--- src/rtl/frontend_seq_ctrl.sv ---
// Front-end sequencer: owns fetch enable, IF_ID stall/flush, ID flush
// and the PC redirect.
//
// Ports
//   clk, rst_n          clock, async active-low reset
//   i_stall_from_id     ID asks fetch to stall
//   i_al_full           allocation list full
//   i_loop_start        loop buffer takes over instruction supply
//   i_fnsh_unrll        loop buffer finished unrolling
//   i_jump_pending      indirect jump waiting on its base register
//   i_jump_base_rdy     RF jump base valid, i_jump_base is the target
//   i_has_mispredict    ROB mispredict, i_pc_recovery is the target
//   i_exter_pc_en       external PC load, i_exter_pc is the target
//   o_fetch_en          fetch may advance PC
//   o_if_id_stall       IF_ID holds its contents
//   o_if_id_flush       IF_ID loads a bubble
//   o_id_flush          ID discards its bundle
//   o_redirect_vld      one-cycle pulse, fetch loads o_pc_redirect
//   o_pc_redirect       last redirect target
//   o_jwait_timeout     sticky: jump base never arrived
//   o_stall_cnt         saturating STALL/JWAIT cycle count
//   o_state             BOOT=0 RUN=1 STALL=2 JWAIT=3 FLUSH=4 LOOP=5
module frontend_seq_ctrl #(
  parameter int PC_W         = 16,
  parameter int FLUSH_CYCLES = 2,
  parameter int JWAIT_MAX    = 15,
  parameter int CNT_W        = 8
) (
  input  logic             clk,
  input  logic             rst_n,
  input  logic             i_stall_from_id,
  input  logic             i_al_full,
  input  logic             i_loop_start,
  input  logic             i_fnsh_unrll,
  input  logic             i_jump_pending,
  input  logic             i_jump_base_rdy,
  input  logic [PC_W-1:0]  i_jump_base,
  input  logic             i_has_mispredict,
  input  logic [PC_W-1:0]  i_pc_recovery,
  input  logic             i_exter_pc_en,
  input  logic [PC_W-1:0]  i_exter_pc,
  output logic             o_fetch_en,
  output logic             o_if_id_stall,
  output logic             o_if_id_flush,
  output logic             o_id_flush,
  output logic             o_redirect_vld,
  output logic [PC_W-1:0]  o_pc_redirect,
  output logic             o_jwait_timeout,
  output logic [CNT_W-1:0] o_stall_cnt,
  output logic [2:0]       o_state
);

  typedef enum logic [2:0] {
    S_BOOT  = 3'd0,
    S_RUN   = 3'd1,
    S_STALL = 3'd2,
    S_JWAIT = 3'd3,
    S_FLUSH = 3'd4,
    S_LOOP  = 3'd5
  } state_t;

  localparam int FC_W = $clog2(FLUSH_CYCLES + 1);
  localparam int JW_W = $clog2(JWAIT_MAX + 1);
  localparam logic [FC_W-1:0] FC_LOAD = FC_W'(FLUSH_CYCLES - 1);
  localparam logic [JW_W-1:0] JW_MAX  = JW_W'(JWAIT_MAX);

  state_t            r_state;
  logic [FC_W-1:0]   r_fcnt;
  logic [JW_W-1:0]   r_wcnt;
  logic              r_tmo;
  logic [PC_W-1:0]   r_pc;
  logic              r_rv;
  logic [CNT_W-1:0]  r_scnt;
  logic              r_fe;
  logic              r_stall;
  logic              r_flush;

  state_t            w_nxt_state;
  logic [FC_W-1:0]   w_nxt_fcnt;
  logic [JW_W-1:0]   w_nxt_wcnt;
  logic              w_nxt_tmo;
  logic [PC_W-1:0]   w_nxt_pc;
  logic [CNT_W-1:0]  w_nxt_scnt;
  logic              w_redir;
  logic [PC_W-1:0]   w_redir_pc;
  logic              w_bp;
  logic              w_jmp_rdy;

  assign w_bp      = i_stall_from_id | i_al_full;
  assign w_jmp_rdy = (r_state == S_JWAIT) & i_jump_base_rdy;
  assign w_redir   = (r_state != S_BOOT) &
                     (i_exter_pc_en | i_has_mispredict | w_jmp_rdy);

  // Source priority: external > mispredict > resolved jump.
  always_comb begin
    w_redir_pc = i_jump_base;
    if (i_exter_pc_en)
      w_redir_pc = i_exter_pc;
    else if (i_has_mispredict)
      w_redir_pc = i_pc_recovery;
  end

  always_comb begin
    w_nxt_state = r_state;
    w_nxt_fcnt  = r_fcnt;
    w_nxt_wcnt  = r_wcnt;
    w_nxt_tmo   = r_tmo;
    w_nxt_pc    = r_pc;
    if (w_redir) begin
      w_nxt_state = S_FLUSH;
      w_nxt_fcnt  = FC_LOAD;
      w_nxt_pc    = w_redir_pc;
    end else begin
      unique case (r_state)
        S_BOOT: w_nxt_state = S_RUN;
        S_RUN: begin
          if (i_loop_start) begin
            w_nxt_state = S_LOOP;
          end else if (i_jump_pending) begin
            w_nxt_state = S_JWAIT;
            w_nxt_wcnt  = '0;
          end else if (w_bp) begin
            w_nxt_state = S_STALL;
          end
        end
        S_STALL: begin
          if (!w_bp) w_nxt_state = S_RUN;
        end
        S_JWAIT: begin
          // Counter parks at the limit; the flag is sticky.
          if (r_wcnt == JW_MAX) w_nxt_tmo = 1'b1;
          else w_nxt_wcnt = r_wcnt + JW_W'(1);
        end
        S_FLUSH: begin
          if (r_fcnt == '0)
            w_nxt_state = w_bp ? S_STALL : S_RUN;
          else
            w_nxt_fcnt = r_fcnt - FC_W'(1);
        end
        S_LOOP: begin
          if (i_fnsh_unrll) w_nxt_state = S_RUN;
        end
        default: w_nxt_state = S_BOOT;
      endcase
    end
  end

  always_comb begin
    w_nxt_scnt = r_scnt;
    if ((w_nxt_state == S_STALL || w_nxt_state == S_JWAIT) &&
        r_scnt != '1)
      w_nxt_scnt = r_scnt + CNT_W'(1);
  end

  always_ff @(posedge clk or negedge rst_n) begin
    if (!rst_n) begin
      r_state <= S_BOOT;
      r_fcnt  <= '0;
      r_wcnt  <= '0;
      r_tmo   <= 1'b0;
      r_pc    <= '0;
      r_rv    <= 1'b0;
      r_scnt  <= '0;
      r_fe    <= 1'b0;
      r_stall <= 1'b0;
      r_flush <= 1'b0;
    end else begin
      r_state <= w_nxt_state;
      r_fcnt  <= w_nxt_fcnt;
      r_wcnt  <= w_nxt_wcnt;
      r_tmo   <= w_nxt_tmo;
      r_pc    <= w_nxt_pc;
      r_rv    <= w_redir;
      r_scnt  <= w_nxt_scnt;
      r_fe    <= (w_nxt_state == S_RUN) | (w_nxt_state == S_FLUSH);
      r_stall <= (w_nxt_state == S_STALL) | (w_nxt_state == S_JWAIT) |
                 (w_nxt_state == S_LOOP);
      r_flush <= (w_nxt_state == S_FLUSH);
    end
  end

  assign o_fetch_en      = r_fe;
  assign o_if_id_stall   = r_stall;
  assign o_if_id_flush   = r_flush;
  assign o_id_flush      = r_flush;
  assign o_redirect_vld  = r_rv;
  assign o_pc_redirect   = r_pc;
  assign o_jwait_timeout = r_tmo;
  assign o_stall_cnt     = r_scnt;
  assign o_state         = r_state;

endmodule
--- config.mk ---
export PLATFORM = asap7
export DESIGN_NAME = frontend_seq_ctrl
export DESIGN_NICKNAME = d
export VERILOG_FILES = /design/src/rtl/frontend_seq_ctrl.sv
export SDC_FILE = /design/constraint.sdc
export NUM_CORES = 1
export LEC_CHECK = 0
export BUFFER_PORTS_ARGS = -buffer_cell BUFx2_ASAP7_75t_R
export CAP_MARGIN = 30
export CORE_MARGIN = 1.2
export CORE_UTILIZATION = 40
export CORNER = TC
export DETAILED_ROUTE_END_ITERATION = 8
export HOLD_SLACK_MARGIN = 15.0
export PLACE_DENSITY = 0.66
export SETUP_SLACK_MARGIN = 30.0
export SYNTH_ARGS = -nofsm -noshare
export SYNTH_HDL_FRONTEND = slang
export SYNTH_SLANG_ARGS = --single-unit
--- constraint.sdc ---
# times in ps, capacitances in fF
create_clock -name clk -period 290 [get_ports clk]
set_clock_uncertainty 15 [all_clocks]
set_input_delay 43.5 -clock clk [delete_from_list [all_inputs] [get_ports clk]]
set_output_delay 43.5 -clock clk [all_outputs]
set_load 10 [all_outputs]
==> results of run 1 <==
how the worst min path moves through the flow:
| stage | from | to | slack, ps | cells past startpoint |
|---|---|---|---|---|
| floorplan | rst_n | o_fetch_en | 7 | 0 |
| global placement | o_jwait_timeout | o_jwait_timeout | 41 | 1 |
| detailed placement | o_pc_redirect[4] | o_pc_redirect[4] | 41 | 1 |
| CTS | i_jump_base[2] | o_pc_redirect[2] | 16 | 5 |
| global route | rst_n | o_stall_cnt[3] | 16 | 2 |
| finish | rst_n | o_stall_cnt[5] | 14 | 2 |
where the power goes:
part           switching (mW)  internal, mW  total (mW)
Combinational           0.464         0.315       0.779
Clock                  0.0523        0.0320      0.0843
Sequential             0.0479         0.236       0.284
Total                   0.564         0.583        1.15
flip-flops by register name, summed over array words and instances, names as in the netlist:
name / count
r_fcnt: 2
o_id_flush: 1
o_stall_cnt: 8
r_wcnt: 4
o_pc_redirect: 16
o_jwait_timeout: 1
o_fetch_en: 1
o_state: 3
o_redirect_vld: 1
o_if_id_stall: 1
final cells by class:
cell class | instances | area, sq um | area share [%]
Clock buffer | 6 | 0.539 | 1.07
Clock inverter | 2 | 0.146 | 0.289
Inverter | 44 | 2.25 | 4.44
Multi-Input combinational cell | 178 | 17.9 | 35.4
Sequential cell | 38 | 14.4 | 28.5
Tap cell | 68 | 1.98 | 3.92
Tie cell | 38 | 1.66 | 3.29
Timing Repair Buffer | 134 | 11.7 | 23.1
layout by cell type, fill, tap and decap left out, types with 2 or more instances in the layout:
cell	n
INVx1	39
XNOR2x2	7
OA211x2	2
BUFx6f	9
INVx6	2
NOR2x1	5
OR2x2	4
AO21x1	37
INVx3	2
OAI21x1	19
AO22x1	2
AND4x1	2
AO21x2	2
BUFx3	17
OR3x1	6
OA21x2	4
AO31x2	2
OR4x1	4
BUFx12f	5
NAND2x1	55
AND3x1	9
AND2x2	7
BUFx2	107
DFFASRHQNx1	38
TIEHIx1	38
OR2x6	2
AND5x1	2
metrics by stage:
stage                     power (mW)  area [sq um]  setup slack [ps]  utilization [%]  hold WS, ps
after floorplan                0.853          37.9              12.9                -         7.34
after global placement         0.963          46.0              11.1             53.3         41.2
after detailed placement       0.968          46.0              7.73             53.3         41.3
after CTS                       1.12          49.8              15.3             57.7         16.5
after global routing            1.18          50.5              7.59             58.6         16.2
final                           1.15          50.5              13.0             58.6         14.0
cell families after synthesis:
group	after synthesis
simple gates	97
buf+inv	61
compound gates	72
other cells	1
xor+xnor	7
flops	38
metal layers:
layer  vias up  part of all wire (%)
M3         174                    47
M2        1509                    35
M6           0                     0
M4          41                    12
M1        1177                     -
M7           -                     0
M5           0                   5.5
what timing repair did:
item / in CTS / in global routing
setup buffers: 3 / 5
endpoints found under the setup margin: 36 / 38
cloned: 6 / 0
pin swaps: 15 / 5
hold buffers: 17 / 0
endpoints found under the hold margin: 54 / 0
gates resized for setup: 22 / 6
==> flow_summary.yaml, run 1 <==
worst_setup_path:
  crit_path_start_kind: "flop"
  critPathKind: "flop to flop"
  max_stage_delay_ps: 81
  crit_fanout: 5
  worstSetupStartpoint: "o_state[2]"
  critical_path_depth: 6
  rr_startpoint: "o_state[2]"
  required_ps: 313
  cp-end-kind: "flop"
  crit_end: "o_stall_cnt[6]"
  crit_chain: "BUFx6f -> INVx8 -> AO31x2 -> AO32x2 -> AND5x1 -> OA22x2"
  worst_ep_arrival_time_ps: 300
  r2r_slack_ps: 13
  reg2reg_to: "o_stall_cnt[6]"
  crit_family: "compound AO/OA/AOI/OAI gates"
  slowest_stage: "DFFASRHQNx1"
  reg2reg_depth: 6
  crit_buf_inv: 2
power:
  p_leak_nw: 38.2
  p_per_area_nw_per_um2: 22700
  ir_worst_vdd_uv: 6290
global_route:
  grt_use_m3_pct: 13.3
  grt.busiest_layer: "M2"
  grt_max_degree: 39
  grt_usage_pct: 6.93
  grt.overflow.total: 0
  m4_usage_pct: 3.53
  grt_pass1_wl_um: 1270
  first_global_vias: 2784
  use_m2_pct: 14.7
route:
  wl_m3_um: 367
  firstDrtPassIters: 4
  drcViolationCount: 0
  routed_wl_um: 781
  drt_iter0_markers: 85
  m2Wirelength_um: 277
  wl_per_cell_um: 1.54
  ant_nets: 0
  vias_per_cell: 5.71
  vias: 2901
  dr_wl_m4_um: 93
timing:
  timing.fmax_mhz: 3610
  maxSlewHeadroom_pct: 47.3
  finalHoldViolations: 0
  tns_ps: 0
  slew_violations: 0
  setup_violations: 0
  min_period_ps: 277
  rsz0062_at_grt: "true"
  worst_pin_slew_ps: 169
  fin_crit_sh_pct: 95.5
logic_synthesis:
  synthSimpleGateAreaFrac_pct: 24.4
  synth_cell_types: 32
  netlist_instances: 276
  yosysWarnings: 1
  yosys-top-cells-area: "DFFASRHQNx1 (40%), NAND2x1 (13%), AO21x1 (9.1%), OAI21x1 (6.2%), INVx1 (4.8%)"
  ys_async_sr_fraction_pct: 100
  seq_area_frac_synth_pct: 40.4
  yosys.area_share.xor_xnor_pct: 3.15
  ys.flop_type: "DFFASRHQNx1"
  ys_ff_latch: 38
  syn-cell-area_sq_um: 35.7
  synth_top_area_cell: "DFFASRHQNx1"
  netlist.area_leader.share_pct: 40.4
  synth_common_cells: "NAND2x1 (55), INVx1 (39), DFFASRHQNx1 (38), AO21x1 (37), OAI21x1 (19)"
  synth_fa_ha_area_share_pct: 0
  avgSynthCellArea_sq_um: 0.129
  synth_most_common_cell: "NAND2x1"
  synth_compound_area_share_pct: 21.5
  synth_comb_area_leader: "simple AND/OR/NAND/NOR gates"
clocking:
  cts_tree: "built"
  htree_levels: 2
  cts_sinks: 38
  cts_buffer_depth: 2
  clk_latency_ps: 53
  cts.clk_slew.worst_paths_ps: 36
  cts_buffers: 5
  clockRootBuffer: "BUFx2"
placed_design:
  place_hpwl_um: 600
  place_inst: 469
  place_congestion: 0.556
  port_buffers: 90
finish:
  finalNonFillerCells: 508
  drive_above_1_share_pct: 41.1
  fillers: 519
  area_delta_synth_final_pct: 41.7
  finalNetCount: 497
  n_antenna_cell: 0
floorplanning:
  initial_core_util_pct: 41.3
  dieArea_sq_um: 140
  dieHeight_um: 11.8
  fp-row-count: 34
  die_x_um: 11.8
  ios: 91
  core_sq_um: 86.3
status:
  outcome: "finished, final reports clean"
job:
  maxCapViolations: 0
min_path:
  hp-class: "input port to asynchronous set/reset pin"
(Power assumes the default switching activity.)
==> run 2, diff against run 1 <==
==> constraint.sdc (replaced) <==
# times in ps, capacitances in fF
create_clock -name clk -period 220 [get_ports clk]
set_clock_uncertainty 15 [all_clocks]
set_input_delay 33 -clock clk [delete_from_list [all_inputs] [get_ports clk]]
set_output_delay 33 -clock clk [all_outputs]
set_load 10 [all_outputs]
==> run 2 against run 1 <==
  * The flow now finishes with violations (negative setup slack)
  * Sequential share of layout area down 5.4 points
  * Critical path type unchanged
  * Combinational power up 78%
  * First-iteration DRC count down 5.9%
==> flow_summary.yaml, run 2 (synthesis results as in run 1) <==
route:
  vias: 3385
  wl_per_cell_um: 1.49
  routed_wl_um: 915
  firstDrtPassIters: 4
  vias_per_cell: 5.50
  drt_iter0_markers: 80
  ant_nets: 0
  drcViolationCount: 0
floorplanning:
  initial_core_util_pct: 41.3
  die_x_um: 11.8
  core_sq_um: 86.3
  dieHeight_um: 11.8
  ios: 91
  fp-row-count: 34
  dieArea_sq_um: 140
worst_setup_path:
  worst_ep_arrival_time_ps: 305
  critical_path_depth: 7
  reg2reg_depth: 7
  crit_path_start_kind: "flop"
  crit_fanout: 6
  cp-end-kind: "flop"
  slowest_stage: "DFFASRHQNx1"
  required_ps: 243
  crit_family: "flip-flops"
  crit_chain: "BUFx3 -> INVx8 -> AO31x2 -> AO32x1 -> BUFx3 -> AND3x1 -> XNOR2x2"
  cp_common_cell: "BUFx3"
  critPathKind: "flop to flop"
  max_stage_delay_ps: 78
  crit_buf_inv: 3
placed_design:
  port_buffers: 90
  place_inst: 497
  placed_area_sq_um: 48.6
  dp_slack_ps: -58.2
  place_congestion: 0.556
  place_hpwl_um: 642
global_route:
  grt_pass1_wl_um: 1500
  grt_max_degree: 33
  first_global_vias: 3460
  grt.overflow.total: 0
  grt_usage_pct: 8.27
finish:
  mostFrequentLayoutCells: "BUFx2 (131), BUFx3 (66), NAND2x1 (52)"
  largest_reg_flops: 16
  area_delta_synth_final_pct: 75.1
  n_antenna_cell: 0
  final_common_cell: "BUFx2"
  drive_above_1_share_pct: 55.1
  finalNonFillerCells: 616
  finalNetCount: 606
  fillers: 446
  fin_area_sq_um: 62.4
clocking:
  clockRootBuffer: "BUFx2"
  cts_buffer_depth: 2
  cts_tree: "built"
  cts.clk_slew.worst_paths_ps: 36
  clk_latency_ps: 54
  cts_sinks: 38
  htree_levels: 2
  cts_buffers: 5
timing:
  min_period_ps: 282
  rsz0062_at_grt: "true"
  timing.fmax_mhz: 3550
  slew_violations: 0
  maxSlewHeadroom_pct: 70.5
  fin_ws_ps: -61.7
  finalHoldViolations: 0
  setup_violations: 49
  holdWs_ps: 19.5
  fin_crit_sh_pct: 128
  worst_pin_slew_ps: 94.3
min_path:
  hp-class: "input port to asynchronous set/reset pin"
power:
  ir_worst_vdd_uv: 10700
  p_leak_nw: 56.3
  p_per_area_nw_per_um2: 29600
status:
  violations: "negative setup slack"
  outcome: "finished, violations left"
job:
  maxCapViolations: 0
==> run 2: changes by cell type in the layout (fill, tap and decap cells not counted), sizes merged <==
cell,change
AO32,-1
INV,-1
BUF,+110
==> run 2: final cells by class <==
type,count,area [sq um],area share (%)
repair buffers,244,23.2,37.2
multi-input cells,177,18.2,29.1
flip-flops and latches,38,14.4,23.1
inverters,44,2.48,3.97
well taps,68,1.98,3.18
tie cells,38,1.66,2.66
clock buffers,6,0.437,0.700
clock inverters,1,0.0875,0.140
==> run 2: final timing paths <==
path / from / to / slack [ps]
worst max-delay path: o_state[2] / o_stall_cnt[2] / -62
worst min-delay path: rst_n / r_fcnt[0] / 19
worst min register to register: o_pc_redirect[4] / o_pc_redirect[4] / 40
min in group clk: i_pc_recovery[3] / o_pc_redirect[3] / 24
worst max register to register: o_state[2] / o_stall_cnt[2] / -62
max in group asynchronous: rst_n / o_fetch_en / 133
==> run 2: what timing repair did <==
action	4_1_cts	5_1_grt
resized for setup	134	11
setup endpoints to repair	71	71
gates cloned	3	0
pin swaps	24	15
setup buffers	33	8
endpoints found under the hold margin	54	0
hold buffers	68	0
==> run 2: routing by layer <==
layer | GRT usage [%] | up-vias | wire length [um]
M7 | 0 | - | 0
M5 | 3.41 | 0 | 48
M4 | 3.53 | 42 | 99
M2 | 16.0 | 1783 | 303
M1 | - | 1390 | -
M6 | 0 | 0 | 0
M3 | 17.5 | 170 | 463
==> run 2: where the power goes <==
group,internal [mW],switching [mW]
registers,0.311,0.0524
logic,0.684,0.706
clock network,0.0299,0.0675
==> run 2: metrics by stage <==
| stage | utilization [%] | power (mW) | TNS (ps) |
|---|---|---|---|
| floorplan | - | 1.14 | -1587 |
| global route | 72.4 | 1.91 | -2207 |
| global placement | 56.3 | 1.35 | -1783 |
| finish | 72.4 | 1.85 | -1888 |
| detailed placement | 56.3 | 1.35 | -1880 |
| CTS | 70.9 | 1.81 | -1739 |
==> run 2: worst min-delay path: cells and delay by family <==
kind	cells	cell delay, ps
buffers and inverters	5	90
==> run 3, diff against run 2 <==
--- a/config.mk
+++ b/config.mk
@@ -7,12 +7,12 @@
 export LEC_CHECK = 0
 export BUFFER_PORTS_ARGS = -buffer_cell BUFx2_ASAP7_75t_R
 export CAP_MARGIN = 30
-export CORE_MARGIN = 1.2
-export CORE_UTILIZATION = 40
+export CORE_MARGIN = 1
+export CORE_UTILIZATION = 37
 export CORNER = TC
 export DETAILED_ROUTE_END_ITERATION = 8
 export HOLD_SLACK_MARGIN = 15.0
-export PLACE_DENSITY = 0.66
+export PLACE_DENSITY = 0.61
 export SETUP_SLACK_MARGIN = 30.0
 export SYNTH_ARGS = -nofsm -noshare
 export SYNTH_HDL_FRONTEND = slang
==> run 3 against run 2 <==
  * The flow still finishes with violations (negative setup slack)
  * Hold slack improved by 2.3 ps
  * Via count is 3.7% lower
  * Flip-flop and latch count unchanged
  * Routed wire length is 8.0% lower
  * Clock power increased by 30%
  * Fmax up 0.68%
  * Global-route usage down 0.47 points
  * Sequential power about the same
  * Power grew 0.91%
  * Critical path type unchanged
  * Largest cell class unchanged
==> flow_summary.yaml, run 3 (synthesis results as in run 1) <==
timing:
  rsz0062_at_grt: "true"
  fin_crit_sh_pct: 127
  min_period_ps: 280
  slew_violations: 0
  fin_ws_ps: -59.8
  maxSlewHeadroom_pct: 72.0
  holdWs_ps: 21.8
  worst_pin_slew_ps: 89.5
  setup_violations: 48
  finalHoldViolations: 0
  timing.fmax_mhz: 3570
status:
  violations: "negative setup slack"
  outcome: "finished, violations left"
finish:
  finalNonFillerCells: 618
  area_delta_synth_final_pct: 75.1
  mostFrequentLayoutCells: "BUFx2 (131), BUFx3 (64), NAND2x1 (53)"
  n_antenna_cell: 0
  final_common_cell: "BUFx2"
  multi_input_area_sq_um: 18.1
  drive_above_1_share_pct: 55.1
  largest_reg_flops: 16
  ff_latch_area_sq_um: 14.4
  fillers: 504
  finalNetCount: 603
  fin_area_sq_um: 62.5
worst_setup_path:
  worst_ep_arrival_time_ps: 301
  r2r_slack_ps: -60
  max_stage_delay_ps: 76
  crit_chain: "BUFx6f -> INVx8 -> AO31x2 -> AO32x1 -> BUFx3 -> AND3x1 -> XNOR2x2"
  rr_startpoint: "o_state[1]"
  critPathKind: "flop to flop"
  crit_path_start_kind: "flop"
  crit_fanout: 7
  required_ps: 241
  slowest_stage: "DFFASRHQNx1"
  reg2reg_depth: 7
  reg2reg_to: "o_stall_cnt[5]"
  cp-end-kind: "flop"
floorplanning:
  dieArea_sq_um: 140
  dieHeight_um: 11.8
  initial_core_util_pct: 37.5
  ios: 91
  die_x_um: 11.8
  fp-row-count: 36
  core_sq_um: 95.0
placed_design:
  place_hpwl_um: 623
  port_buffers: 90
  placed_area_sq_um: 48.6
  place_congestion: 0.542
  dp_slack_ps: -54.1
  place_inst: 499
clocking:
  cts_tree: "built"
  cts_buffer_depth: 2
  cts_buffers: 5
  htree_levels: 2
  cts.clk_slew.worst_paths_ps: 36
  cts_sinks: 38
  clk_latency_ps: 53
  clockRootBuffer: "BUFx2"
route:
  ant_nets: 0
  vias_per_cell: 5.28
  drt_iter0_markers: 59
  wl_per_cell_um: 1.36
  vias: 3260
  firstDrtPassIters: 3
  routed_wl_um: 842
  drcViolationCount: 0
min_path:
  hp-class: "input port to asynchronous set/reset pin"
power:
  p_leak_nw: 56.0
  p_per_area_nw_per_um2: 29900
  ir_worst_vdd_uv: 11400
global_route:
  grt_pass1_wl_um: 1430
  grt_max_degree: 33
  grt.overflow.total: 0
  grt_usage_pct: 7.81
  first_global_vias: 3344
job:
  maxCapViolations: 0
==> run 3: report_power, final <==
group | switching [mW] | internal [mW] | leakage (nW)
Sequential | 0.0500 | 0.311 | 6.58
Clock | 0.0657 | 0.0617 | 0.955
Combinational | 0.701 | 0.678 | 48.4
Total | 0.817 | 1.05 | 56.0
==> run 3: final cells by class <==
type	instances	share of cell area, %
clock buffers	8	1.31
multi-input cells	177	29.0
repair buffers	241	36.6
inverters	44	4.01
flip-flops and latches	38	23.1
well taps	72	3.36
tie cells	38	2.66
==> run 3: how the worst max path moves through the flow <==
| stage | startpoint | endpoint | slack (ps) | cells after the start |
|---|---|---|---|---|
| 2_1_floorplan | o_state[2] | o_stall_cnt[6] | -57 | 7 |
| 3_3_place_gp | o_state[0] | r_wcnt[2] | -51 | 7 |
| 3_5_place_dp | o_state[0] | r_wcnt[2] | -54 | 7 |
| 4_1_cts | o_state[0] | o_stall_cnt[4] | -59 | 7 |
| 5_1_grt | o_state[0] | o_stall_cnt[1] | -67 | 7 |
| 6_report | o_state[1] | o_stall_cnt[5] | -60 | 7 |
==> run 3: repair_timing <==
item	4_1_cts	5_1_grt
endpoints found under the setup margin	71	71
endpoints found under the hold margin	54	0
gates cloned	3	0
setup buffers	31	9
hold buffers	68	0
gates resized for setup	132	11
pin swaps	24	6
==> run 3: metal layers <==
layer  global-route usage [%]  wire length [um]  vias up
M1                          -                 -     1385
M6                          0                 0        0
M4                       3.95                94       31
M7                          0                 0        -
M5                       2.08                24        0
M3                       16.9               430      170
M2                       15.2               292     1674
==> run 3: per-stage QoR <==
step	total power, mW	util, %	setup TNS (ps)
2_1_floorplan	1.14	-	-1587
3_3_place_gp	1.34	51.1	-1680
3_5_place_dp	1.35	51.1	-1764
4_1_cts	1.82	64.5	-1860
5_1_grt	1.92	65.7	-2225
6_report	1.87	65.7	-1906
==> run 3: critical path, delay by kind of cell, from the launching register on <==
family                    cells  cell delay [ps]
AOI/OAI and AO/OA             2               54
xor gates and xnor gates      1               23
buffers and inverters         3               66
DFF                           1               76
and+or+nand+nor               1               27
